==> src/rtl/vc_scheduler.sv <==
// vc_scheduler: credit-based round-robin VC plane scheduler that locks onto a VC for a whole packet.
// Optional macro VC_SCHED_CREDIT_ERR_EN adds a sticky credit_err output for bad credit returns.
module vc_scheduler #(
    parameter int VC           = 4,
    parameter int CREDIT_DEPTH = 4
) (
    input  logic          clk,
    input  logic          rst_n,
    input  logic [VC-1:0] emptyVC,
    input  logic [VC-1:0] tailVC,
    input  logic          out_ready,
    input  logic          credit_valid,
    input  logic [VC:0]   credit_vc,
    output logic [VC:0]   VCPlaneSelector,
    output logic          rd_en,
    output logic          out_valid,
    output logic          busy
`ifdef VC_SCHED_CREDIT_ERR_EN
    ,
    output logic          credit_err
`endif
);
    localparam int IW = VC + 1;
    localparam int CW = $clog2(CREDIT_DEPTH + 1);

    typedef enum logic {IDLE, SEND} state_t;

    state_t        state_q, state_d;
    logic [IW-1:0] sel_q, sel_d, rr_q, rr_d;
    logic [IW-1:0] off, sum, pick;
    logic [CW-1:0] credit_q [VC];
    logic [CW-1:0] credit_d [VC];
    logic [VC-1:0] elig, ring;
    logic          sel_ok, sel_tail;

    // Rotate the eligibility vector so bit 0 is rr_q; the lowest set bit is the grant offset.
    always_comb begin
        for (int i = 0; i < VC; i++)
            elig[i] = !emptyVC[i] && (credit_q[i] != '0);
        ring = VC'({elig, elig} >> rr_q);
        off = '0;
        for (int k = VC - 1; k >= 0; k--)
            if (ring[k]) off = IW'(k);
        sum  = rr_q + off;
        pick = (sum >= IW'(VC)) ? sum - IW'(VC) : sum;
        sel_ok   = 1'b0;
        sel_tail = 1'b0;
        for (int i = 0; i < VC; i++)
            if (sel_q == IW'(i)) begin
                sel_ok   = elig[i];
                sel_tail = tailVC[i];
            end
    end

    always_comb begin
        state_d = state_q;
        sel_d   = sel_q;
        rr_d    = rr_q;
        if (state_q == IDLE && |elig) begin
            state_d = SEND;
            sel_d   = pick;
        end
        if (rd_en && sel_tail) begin
            state_d = IDLE;
            rr_d    = (sel_q == IW'(VC - 1)) ? '0 : sel_q + 1'b1;
        end
    end

    always_comb begin
        busy      = state_q == SEND;
        out_valid = busy && sel_ok;
        rd_en     = out_valid && out_ready;
    end

    assign VCPlaneSelector = sel_q;

    // A return and a pop on the same VC cancel; returns at full credit saturate.
    always_comb begin
        for (int i = 0; i < VC; i++) begin
            credit_d[i] = credit_q[i];
            if (credit_valid && credit_vc == IW'(i) && !(rd_en && sel_q == IW'(i))
                && credit_q[i] != CW'(CREDIT_DEPTH))
                credit_d[i] = credit_q[i] + 1'b1;
            else if (rd_en && sel_q == IW'(i) && !(credit_valid && credit_vc == IW'(i)))
                credit_d[i] = credit_q[i] - 1'b1;
        end
    end

    always_ff @(posedge clk or negedge rst_n) begin
        if (!rst_n) begin
            state_q <= IDLE;
            sel_q   <= '0;
            rr_q    <= '0;
            for (int i = 0; i < VC; i++)
                credit_q[i] <= CW'(CREDIT_DEPTH);
        end else begin
            state_q <= state_d;
            sel_q   <= sel_d;
            rr_q    <= rr_d;
            for (int i = 0; i < VC; i++)
                credit_q[i] <= credit_d[i];
        end
    end

`ifdef VC_SCHED_CREDIT_ERR_EN
    logic err_q, err_d, ret_full;

    always_comb begin
        ret_full = 1'b0;
        for (int i = 0; i < VC; i++)
            if (credit_vc == IW'(i) && credit_q[i] == CW'(CREDIT_DEPTH)) ret_full = 1'b1;
        err_d = err_q || (credit_valid && (credit_vc >= IW'(VC) || ret_full));
    end

    always_ff @(posedge clk or negedge rst_n) begin
        if (!rst_n) err_q <= 1'b0;
        else        err_q <= err_d;
    end

    assign credit_err = err_q;
`endif
endmodule

==> config.mk <==
export PLATFORM = ihp-sg13g2
export DESIGN_NAME = vc_scheduler
export DESIGN_NICKNAME = d
export VERILOG_FILES = /design/src/rtl/vc_scheduler.sv
export SDC_FILE = /design/constraint.sdc
export NUM_CORES = 1
export LEC_CHECK = 0
export ABC_CLOCK_PERIOD_IN_PS = 1350
export BUFFER_PORTS_ARGS = -buffer_cell sg13g2_buf_2
export CORE_MARGIN = 20
export CORE_UTILIZATION = 52
export CTS_BUF_LIST = sg13g2_buf_4 sg13g2_buf_8 sg13g2_buf_16
export DETAILED_ROUTE_END_ITERATION = 8
export PLACE_DENSITY_LB_ADDON = 0.25
export SYNTH_ARGS = -nofsm -noshare
export SYNTH_HDL_FRONTEND = slang
export SYNTH_SLANG_ARGS = --single-unit
export TNS_END_PERCENT = 100
==> constraint.sdc <==
create_clock -name clk -period 1.35 [get_ports clk]
set_input_delay 0.135 -clock clk [delete_from_list [all_inputs] [get_ports clk]]
set_output_delay 0.135 -clock clk [all_outputs]
set_load 0.05 [all_outputs]
Word level (Yosys, flattened, before mapping)
Index checks and enable logic that the tools add are counted.

word-level totals
  register bits = 23
  input bits = 17

operators by class
  add/sub/neg operators = 11
  magnitude comparators = 1
  eq/ne operators = 10
  shift-type cells = 1
  multiplexer cells = 24
  bitwise gates (word level) = 1
  reductions and logical operators = 52

operator list
  kind                                                                                 count
  1-bit logical AND                                                                    28
  3-bit two-way mux                                                                    8
  5-bit by 2-bit equality test with 1-bit output, second input constant                4
  5-bit two-way mux                                                                    3
  3-bit by 1-bit adder with 3-bit output, second input constant                        4
  1-bit zero test                                                                      12
  3-bit inequality test, second input constant                                         4
  3-bit nonzero test                                                                   4
  3-bit by 1-bit subtractor with 3-bit output, second input constant                   4
  5-bit by 1-bit equality test with 1-bit output, second input constant                2
  5-bit zero test                                                                      2
  1-bit two-way mux                                                                    10
  2-bit nonzero test                                                                   5
  8-bit by 5-bit right shift with 4-bit output                                         1
  2-bit two-way mux                                                                    3
  5-bit by 1-bit adder with 5-bit output, second input constant                        1
  5-bit adder                                                                          1
  5-bit by 3-bit greater-or-equal comparator with 1-bit output, second input constant  1
  5-bit by 3-bit subtractor with 5-bit output, second input constant                   1
  4-bit OR reduction                                                                   1
  1-bit inverter                                                                       1

Longest topological paths before layout
Gate-level depths: netlist of the first run.

  depth in word-level cells = 13
  mapped depth = 8
  gate-level depth less buffers = 7

Worst setup path before layout of the first run
Ideal clock, no wire load.

  path kind = reg-to-reg
  from = register state_q (netlist: busy)
  to = register rr_q[0]
  library setup time = 0.123 ns
  arrival time = 1.386 ns
  required time = 1.227 ns
  setup slack = -0.159 ns
  cell stages (with the launch flop) = 7
  path through = dfrbpq_1 > nand2b_1 > nor4_1 > and2_1 > a21o_1 > nand3_1 > mux2_2

between the ends
  cells in the longest elaborated chain, start to end = 3

RTL lines
  element                 RTL line  RTL
  from (decl)             28        state_t state_q, state_d;
  from (signal assigned)  97        state_q <= state_d;
  1-bit logical AND       71        out_valid = busy && sel_ok;
  via out_valid           16        output logic out_valid,
  1-bit logical AND       72        rd_en = out_valid && out_ready;
  1-bit logical AND       63        if (rd_en && sel_tail) begin
  to (signal assigned)    99        rr_q <= rr_d;
  to (decl)               29        logic [IW-1:0] sel_q, sel_d, rr_q, rr_d;

The timed path passes the listed nets, and every way through them passes these cells.
A chain may end at the register's enable or synchronous reset.

Final worst setup path of the first run
  from = register rr_q[0]
  to = register sel_q[1] (netlist: VCPlaneSelector[1])

between the ends
  cells in the longest elaborated chain, start to end = 8

RTL lines
  element                                                                                                                      RTL line  RTL
  8-bit by 5-bit right shift with 4-bit output                                                                                 40        ring = VC'({elig, elig} >> rr_q);
  2-bit two-way mux (3 in series)                                                                                              43        if (ring[k]) off = IW'(k);
  5-bit two-way mux                                                                                                            43
  5-bit adder *                                                                                                                44        sum = rr_q + off;
  5-bit by 3-bit subtractor with 5-bit output or 5-bit by 3-bit greater-or-equal comparator with 1-bit output (tied branches)  45        pick = (sum >= IW'(VC)) ? sum - IW'(VC) : sum;
  5-bit two-way mux *                                                                                                          45
  to (signal assigned)                                                                                                         98        sel_q <= sel_d;
  to (decl)                                                                                                                    29

Every way passes the cells marked *; elsewhere a longest branch is shown, timed or not.

==> results of run 1 <==
-- what timing repair did --
action / CTS / global route
setup endpoints to repair: 4 / 13
pin swaps: 5 / 16
setup buffers: 3 / 14
gates resized for setup: 4 / 21
-- path summary, 6_finish.rpt --
kind                       slack, ns           startpoint  cells after the start                             end
min in group clk                0.27            tailVC[2]                      3                busy$_DFFE_PN0P_
max in group asynchronous       0.86                rst_n                      2             rr_q[1]$_DFFE_PN0P_
hold reg to reg                 0.31  rr_q[3]$_DFFE_PN0P_                      1             rr_q[3]$_DFFE_PN0P_
hold / removal                  0.18                rst_n                      1  VCPlaneSelector[4]$_DFFE_PN0P_
setup / recovery               -0.03  rr_q[0]$_DFFE_PN0P_                      9  VCPlaneSelector[1]$_DFFE_PN0P_
setup reg to reg               -0.03  rr_q[0]$_DFFE_PN0P_                      9  VCPlaneSelector[1]$_DFFE_PN0P_
-- registers in the layout (all words and copies together) (netlist names) --
register         flops
credit_q            12
VCPlaneSelector      5
rr_q                 5
busy                 1
-- layout by cell type, fill, tap and decap left out, drive strengths merged, types with 7 or more instances in the layout --
| cell type | netlist | final |
|---|---|---|
| dfrbpq | 23 | 23 |
| and2 | 11 | 11 |
| inv | 10 | 13 |
| buf | 3 | 78 |
| a21oi | 12 | 12 |
| nor2 | 21 | 21 |
| a221oi | 8 | 8 |
| nand3 | 8 | 8 |
| mux2 | 7 | 7 |
| o21ai | 11 | 11 |
| a22oi | 7 | 7 |
| nor2b | 7 | 7 |
| nand2 | 10 | 10 |
-- critical path: cells and delay by family (launching register included) --
kind | cells | cell delay, ns
and+or+nand+nor | 3 | 0.32
DFF | 1 | 0.20
AOI/OAI and AO/OA | 4 | 0.52
buffers and inverters | 2 | 0.22
-- power by group through the flow --
stage	clock network [mW]	logic [mW]	registers, mW
3_5_place_dp	0	0.170	0.949
2_1_floorplan	0	0.0882	0.961
4_1_cts	0.305	0.174	0.938
3_3_place_gp	0	0.162	0.948
6_report	0.297	0.184	0.939
5_1_grt	0.325	0.201	0.939
-- cell families (layout without fill, tap and decap cells) --
family                 after synthesis  in the layout
AO/OA/AOI/OAI                       43             43
flip-flops                          23             23
buffers and inverters               13             91
multiplexers                         8              8
XOR/XNOR                            10             10
AND/OR/NAND/NOR                     94             94
-- per-layer routing --
layer	wire length, microns	vias up	global-route usage, %
Metal4	514	0	0.410
Metal2	3410	805	18.8
Metal5	0	-	0
Metal3	2560	96	9.64
Metal1	-	865	-
-- through the flow --
step	power (mW)	hold WS [ns]
2_1_floorplan	1.05	0.232
3_3_place_gp	1.11	0.291
3_5_place_dp	1.12	0.301
4_1_cts	1.42	0.181
5_1_grt	1.47	0.181
6_report	1.42	0.183
-- final cells by class --
class	count	area, sq um	area share (%)
Clock buffer	5	72.6	1.99
Clock inverter	3	16.3	0.448
Inverter	10	58.1	1.59
Sequential cell	23	1140	31.3
Timing Repair Buffer	73	613	16.8
Multi-Input combinational cell	155	1740	47.8
==> results, run 1 <==
- The flow ran to the end, but the final reports show violations.
- The final reports fail on negative setup slack.
- Summed over all layers, the global routing overflow is 0.
- The first global-routing pass estimated approximately 10000 microns of wire.
- By area the synthesized netlist is led by sg13g2_dfrbpq_1 39%, sg13g2_nor2_1 4.5%, sg13g2_a221oi_1 4.0%.
- The H-tree was split into 2 levels.
- The tap cell instance count is 0.
- In this run the clock root is driven by a sg13g2_buf_4.
- The critical path arrival is approximately 1.4 ns.
- The via count of the first global-routing pass was 1632.
- The worst setup path is captured at a flip-flop.
- The initial cell density of the core is 54.6%.
- The initial antenna violation count was 0.
- The pin slew with the least headroom to its limit is roughly 0.25 ns.
- The classification of the worst setup path is reg2reg.
- The worst hold path belongs to the class in2async.
- The TritonCTS clock tree is done.
- After routing, the total negative slack on setup checks comes to -0.0310 ns.
- The number of nets in the layout is 285.
- The area after detailed placement is about 0.0033 sq mm.
- The number of instances in the synthesized netlist is 191.
- For the worst-skew pair, the clock arrives at the later sink with an insertion delay of around 0.19 ns.
- The detailed-router iteration count before antenna repair is 4.
- The most used flip-flop cell after synthesis is sg13g2_dfrbpq_1.
- STA puts the critical path data required time at ~1.4 ns.
- The placement-stage worst setup slack is -0.0420 ns.
- Of all nets on the critical path, the largest fanout is 5.
- The final hold violation count was 0.
- The count of cell types in the netlist is 33.
- The detailed-route wire length is ~6500 microns.
- The post-synthesis cell area is about 0.0029 sq mm.
- The kind of start point of the critical path is a flip-flop.
- The final critical path takes up 102% of the cycle.
- The cell type with the largest total area after synthesis is sg13g2_dfrbpq_1.
- During placement, the flow inserted port buffers numbering 24.
- In this run the biggest area consumer among cell types represents about two fifths of the synthesized area.
- The net switching power is ~0.27 mW.
- The total CTS buffers is 5.
- The number of max-slew violations in the final report was 0.
- The placed cell count is 245.
- The highest clock rate is roughly 730 MHz.
- The most numerous cell in the Yosys netlist is sg13g2_dfrbpq_1.
- The portion of synthesized area spent on multiplexers is about 5.7%.
- In this run the power density over the cells is a little under 400 mW/mm^2.
- Clock-pin slew was measured on the worst setup and hold paths at approximately 0.05 ns.
- The area fraction in compound gates after synthesis is roughly 17%.
- The number of max-fanout violations in the final report is 0.
- The number of setup violations in the final report is 2.
- In the final layout, the share of cells above drive strength 1 is a little over a quarter.
- The register area share after synthesis is between 30% and 40%.
- The routed design could run at a clock period as short as approximately 1.4 ns.
- Relative to the synthesized area, the layout overhead comes to 24.9%.
- The floorplan step set the die height to 115 microns.
- The floorplan step defined a core boundary enclosing around 0.0053 sq mm.
- The switching share of power is 19.0%.
- The number of standard cells in the layout, taps in and fillers out is ~270.
- The sequential share of power is 66.1%.
- The maximum clock insertion buffer count is 2.
- The share of power burned in the clock network is around a fifth.
- The clock arrives with about 0.0027 ns of skew.
- In this design, the stage delay of the slowest critical-path cell is approximately 0.27 ns.
- The clock sink count is 23.
- In this run the horizontal extent of the chip is 115 microns.
- The xor/xnor cell area share of the yosys netlist is 4.98%.
- After synthesis, the largest family of logic cells by area is simple AND/OR/NAND/NOR gates.
- The worst-case IR drop observed on VDD is roughly 0.0043 V.
- The post-route cell area is 0.00364 sq mm.
- In this run, the combinational gates consume a little over an eighth of the power.
- The mean cell area of the mapped netlist is approximately 15 sq um.
- For this block, the initial DRC count from the detailed router was 150.
- The final setup slack of the worst path is -0.0258 ns.
- By count the netlist is led by 23 x sg13g2_dfrbpq_1, 18 x sg13g2_nor2_1, 11 x sg13g2_and2_1, 11 x sg13g2_o21ai_1.
- The signal on the critical path passes through buf_2 > or3_1 > a21oi_2 > a21o_2 > a221oi_1 > a221oi_1 > buf_1 > or3_1 > nand4_1.
- Setup repair after global routing could not meet its margin everywhere.
- The number of synthesis warnings is 1.
- The all-layer global routing usage is under 10%.
- The pin count of the biggest net entering global routing is 9.
- The top-level port count is 25.
- The per-cell routed wire length is 24.1 microns.
- Internal power comes to 1.15 mW.
- The core utilization of the finished layout is 68.1%.
- The cell at the slowest stage of the critical path is sg13g2_a221oi_1.
- The cts-stage hold buffer count is 0.
- The number of antenna cells inserted is 0.
- The flip-flop and latch count after synthesis is 23.
- Across the run, the number of max-cap violations was 0.
- The filler cells instantiated in the layout total approximately 260.
- The relative slew slack is between 80% and 90%.
- The die area is 0.0132 sq mm.
- The number of vias after detailed routing is between 1500 and 2000.
- In this run the remaining antenna-violating nets after routing total 0.
- The average via count per standard cell is roughly 6.6.
- Summed over all nets, the half-perimeter wirelength after detailed placement is 5060 microns.
- The number of nets in the synthesized netlist is 208.
- In this run the core area contains 19 standard-cell rows.
- Routability-driven placement finished with a final weighted congestion of ~0.47.
- The post-synthesis share of cell area spent on and, or, nand and nor gates is around 30%.
- After detailed routing, the number of remaining DRC violations is 0.
- The leakage power summed over all cells is 127 nW.
Note: power is estimated with default switching activity, not from simulation.
==> inputs of run 2 (changes only) <==
--- a/config.mk
+++ b/config.mk
@@ -13,4 +13,5 @@
 export DETAILED_ROUTE_END_ITERATION = 8
 export PLACE_DENSITY_LB_ADDON = 0.25
+export RECOVER_POWER = 100
 export SYNTH_ARGS = -nofsm -noshare
 export SYNTH_HDL_FRONTEND = slang
==> constraint.sdc (replaced) <==
create_clock -name clk -period 1.35 [get_ports clk]
set_input_delay 0.135 -clock clk [delete_from_list [all_inputs] [get_ports clk]]
set_output_delay 0.135 -clock clk [all_outputs]
set_load 0.01 [all_outputs]
==> results, run 2 (synthesized netlist as in run 1, its figures left out) <==
- The area overhead of the layout relative to synthesis is 16.7%.
- The critical path starts at credit_q[3]$_DFFE_PN0P_.
- The final hold violation count is 0.
- On the final layout, the worst clock skew is between 0.005 and 0.006 ns.
- For this block, the via count after detailed routing is about 1700.
- The number of setup violations in the final report is 1.
- In the layout the commonest cells are 34 x sg13g2_buf_1, 20 x sg13g2_buf_2, 18 x sg13g2_dfrbpq_1, 18 x sg13g2_nor2_1.
- The first global-routing pass estimated about 9600 microns of wire.
- The internal power is about 1.1 mW.
- The final setup slack of the worst path is -0.0171 ns.
- The run finished, with violations left.
- The critical path arrival is about 1.4 ns.
- The critical path runs through a total of 7 cells.
- The type of destination of the critical path is a flip-flop.
- The number of max-fanout violations in the final report was 0.
- The signal on the critical path passes through nor2_2 > a21oi_2 > a21o_2 > a221oi_1 > a221oi_1 > or3_2 > a221oi_1.
- Measured against its own limit, the worst slew margin works out to between 80% and 90%.
- In this run, post-CTS hold repair placed 0 buffers.
- The worst path in the final design needs a cycle of around 1.4 ns, including I/O delays and setup.
- The clock drives 23 sinks.
- The startpoint of the lowest-slack register-to-register path is credit_q[3]$_DFFE_PN0P_.
- The depth of the most critical reg-to-reg path is 7.
- The area of all sequential standard cells is 0.00114 sq mm.
- The placed cell count is about 240.
- Across the placement rows, the number of tap cells is 0.
- The switching share of power is approximately 18%.
- The average via count per standard cell is about 6.7.
- The first routing iteration left 110 violations.
- The setup path with the least slack is of type reg2reg.
- The net count of the finished layout is around 270.
- The post-route netlist has a little under a fifth of its cells at a drive strength greater than 1.
- The share of total power in combinational logic is between 10 and 15%.
- The post-route cell area is around 0.0034 sq mm.
- The floorplan row count is 19.
- In this run the static leakage power is 138 nW.
- In this run, the clock network consumes 20.6% of the power.
- The number of flip-flops in the largest register is 12.
- After global routing the overflow that remains totals 0.
- Clock latency on the worst-skew pair, taken at its later pin, is 0.19 ns.
- The die covers approximately 0.013 sq mm.
- Summed over all failing endpoints, the final setup total negative slack is -0.0171 ns.
- The clock-pin slew of the registers on the worst-case setup and hold paths is 0.04 ns.
- After filler insertion, the fill cell instance count of the layout stands at 284.
- In this run the vertical extent of the chip is ~110 microns.
- The most common library cell in the layout ignoring fill and taps is sg13g2_buf_1.
- After detailed routing, the number of remaining DRC violations is 0.
- Dividing the detail-routed wire length by the instance count gives between 20 and 25 microns.
- The via count of the first global-routing pass is about 1600.
- The total CTS buffers is 5.
- On the critical path the largest part of the delay comes from compound AO/OA/AOI/OAI gates.
- The net switching power is 0.255 mW.
- The cell at the slowest stage of the critical path is sg13g2_or3_2.
- The pin slew with the least headroom to its limit is between 0.2 and 0.3 ns.
- During I/O placement, the number of pins put on the boundary was 25.
- Sequential cells burn roughly 67% of the power.
- The total power density per cell area is 410 mW/mm^2.
- The largest register by flop count is credit_q.
- The all-layer global routing usage is under 10%.
- The H-tree depth is 2.
- The cell that appears most often on the critical path is sg13g2_a221oi_1.
- The total area of multi-input combinational cells is 0.00168 sq mm.
- The routing layer with the top usage in global route is Metal2.
- Clock tree synthesis selected as its root buffer the cell sg13g2_buf_4.
- Global routing consumed, on the Metal3 layer, a little under a tenth of the routing resources.
- Once layout is complete, the utilization of the core stands at a little under two thirds.
- In this run the horizontal extent of the chip is roughly 110 microns.
- The count of buffers added on input and output ports is 24.
- The last weighted congestion value of the routability-driven placer is 0.470.
- The number of antenna diodes in the final layout is 0.
- In this run the register-to-register setup slack is -0.02 ns.
- The number of max-slew violations in the final report is 0.
- The TritonCTS clock tree is done.
- The number of buffers and inverters on the critical path is 0.
- After floorplanning, the core was sized to cover 0.00534 sq mm.
- Global routing used between 15 and 20% of the available Metal2 tracks.
- For this run, the number of standard cells in the final layout without fillers is about 250.
- The initial utilization of the core area, before any placement, comes to 54.6%.
- For this run, the slowest stage of the critical path takes between 0.2 and 0.25 ns.
- The kind of start point of the critical path is a flip-flop.
- Across the VDD grid, the largest voltage drop is roughly 0.0026 V.
- For this run, the top clock speed supported by timing is approximately 730 MHz.
- The largest driver fanout on the critical path is 5.
- The capture point of the critical path is VCPlaneSelector[4]$_DFFE_PN0P_.
- The detailed-route wire length is approximately 6000 microns.
- The first detailed-routing pass ran for 4 iterations.
- The required time of the critical path is around 1.4 ns.
- After detailed placement, the total cell area comes to about 0.0032 sq mm.
- The worst reg2reg path endpoint is VCPlaneSelector[4]$_DFFE_PN0P_.
- Counting along the longest clock path gives a buffer depth of 2.
- The pin count of the biggest net entering global routing is 9.
- After legalization and detailed placement, the total HPWL measured just under 5000 microns.
- The final reports fail on negative setup slack.
- The tool flagged a number of max-cap violations equal to 0.
- The initial antenna violation count is 0.
- Setup repair after global routing could not meet its margin everywhere.
- The remaining antenna violation count is 0.
- Of the available clock period, the critical path in the final layout requires 101%.
- The path class of the tightest hold or removal check is in2reg.
- Global routing used 0.597% of the available Metal4 tracks.
[run 2: changes by cell type in the layout (fill, tap and decap cells not counted), moves of 2 or more]
cell             change
sg13g2_a21oi_1       +2
sg13g2_and2_1        +2
sg13g2_nor2_2        -4
sg13g2_buf_1         -9
sg13g2_dfrbpq_1      +2
sg13g2_dfrbpq_2      -2
sg13g2_nor4_2        -2
sg13g2_a21oi_2       -2
sg13g2_nor2_1        +4
sg13g2_inv_2         -2
sg13g2_buf_2         -8
sg13g2_nor4_1        +2
sg13g2_and2_2        -2
[run 2: metrics by stage]
step	worst slack [ns]	power, mW	hold slack, ns
after floorplan	0.0732	1.04	0.232
after global placement	0.0409	1.10	0.296
after detailed placement	-0.0282	1.11	0.300
after CTS	0.00635	1.40	0.210
after global routing	-0.0828	1.45	0.216
final	-0.0171	1.40	0.227
[run 2: worst min path at each step]
stage | from | endpoint | depth (start not counted)
6_report | out_ready | busy$_DFFE_PN0P_ | 3
5_1_grt | out_ready | busy$_DFFE_PN0P_ | 3
4_1_cts | rst_n | rr_q[0]$_DFFE_PN0P_ | 1
3_5_place_dp | VCPlaneSelector[3]$_DFFE_PN0P_ | VCPlaneSelector[3]$_DFFE_PN0P_ | 2
3_3_place_gp | credit_q[4]$_DFFE_PN0P_ | credit_q[4]$_DFFE_PN0P_ | 1
2_1_floorplan | rst_n | VCPlaneSelector[0]$_DFFE_PN0P_ | 0
[run 2: layout make-up]
| cell class | instances | share of cell area (%) |
|---|---|---|
| clock buffer | 5 | 2.13 |
| timing repair buffer | 55 | 13.3 |
| sequential | 23 | 33.4 |
| clock inverter | 1 | 0.160 |
| inverter | 10 | 1.60 |
| multi-input combinational | 155 | 49.5 |
[run 2: power by group through the flow]
stage | combinational [mW] | sequential [mW] | clock, mW
floorplan | 0.0881 | 0.953 | 0
global route | 0.195 | 0.934 | 0.319
finish | 0.175 | 0.934 | 0.288
detailed placement | 0.168 | 0.945 | 0
CTS | 0.171 | 0.934 | 0.299
global placement | 0.160 | 0.944 | 0
[run 2: worst reg2reg max path, stage by stage, from the launching register on]
cell             delay (ns)
sg13g2_dfrbpq_2        0.20
sg13g2_nor2_2          0.12
sg13g2_a21oi_2         0.09
sg13g2_a21o_2          0.17
sg13g2_a221oi_1        0.16
sg13g2_a221oi_1        0.16
sg13g2_or3_2           0.21
sg13g2_a221oi_1        0.13
[run 2: timing repair]
action                                  CTS  global route
gates resized for setup                   4             6
gates cloned                              0             0
pin swaps                                 4             5
endpoints found under the setup margin    4            14
setup buffers                             6             2
[run 2: per-layer routing]
layer / part of all wire [%] / vias up / wire length (microns)
Metal1: - / 829 / -
Metal4: 7.7 / 6 / 462
Metal3: 36 / 86 / 2200
Metal2: 55 / 743 / 3310
Metal5: 1.0 / - / 61
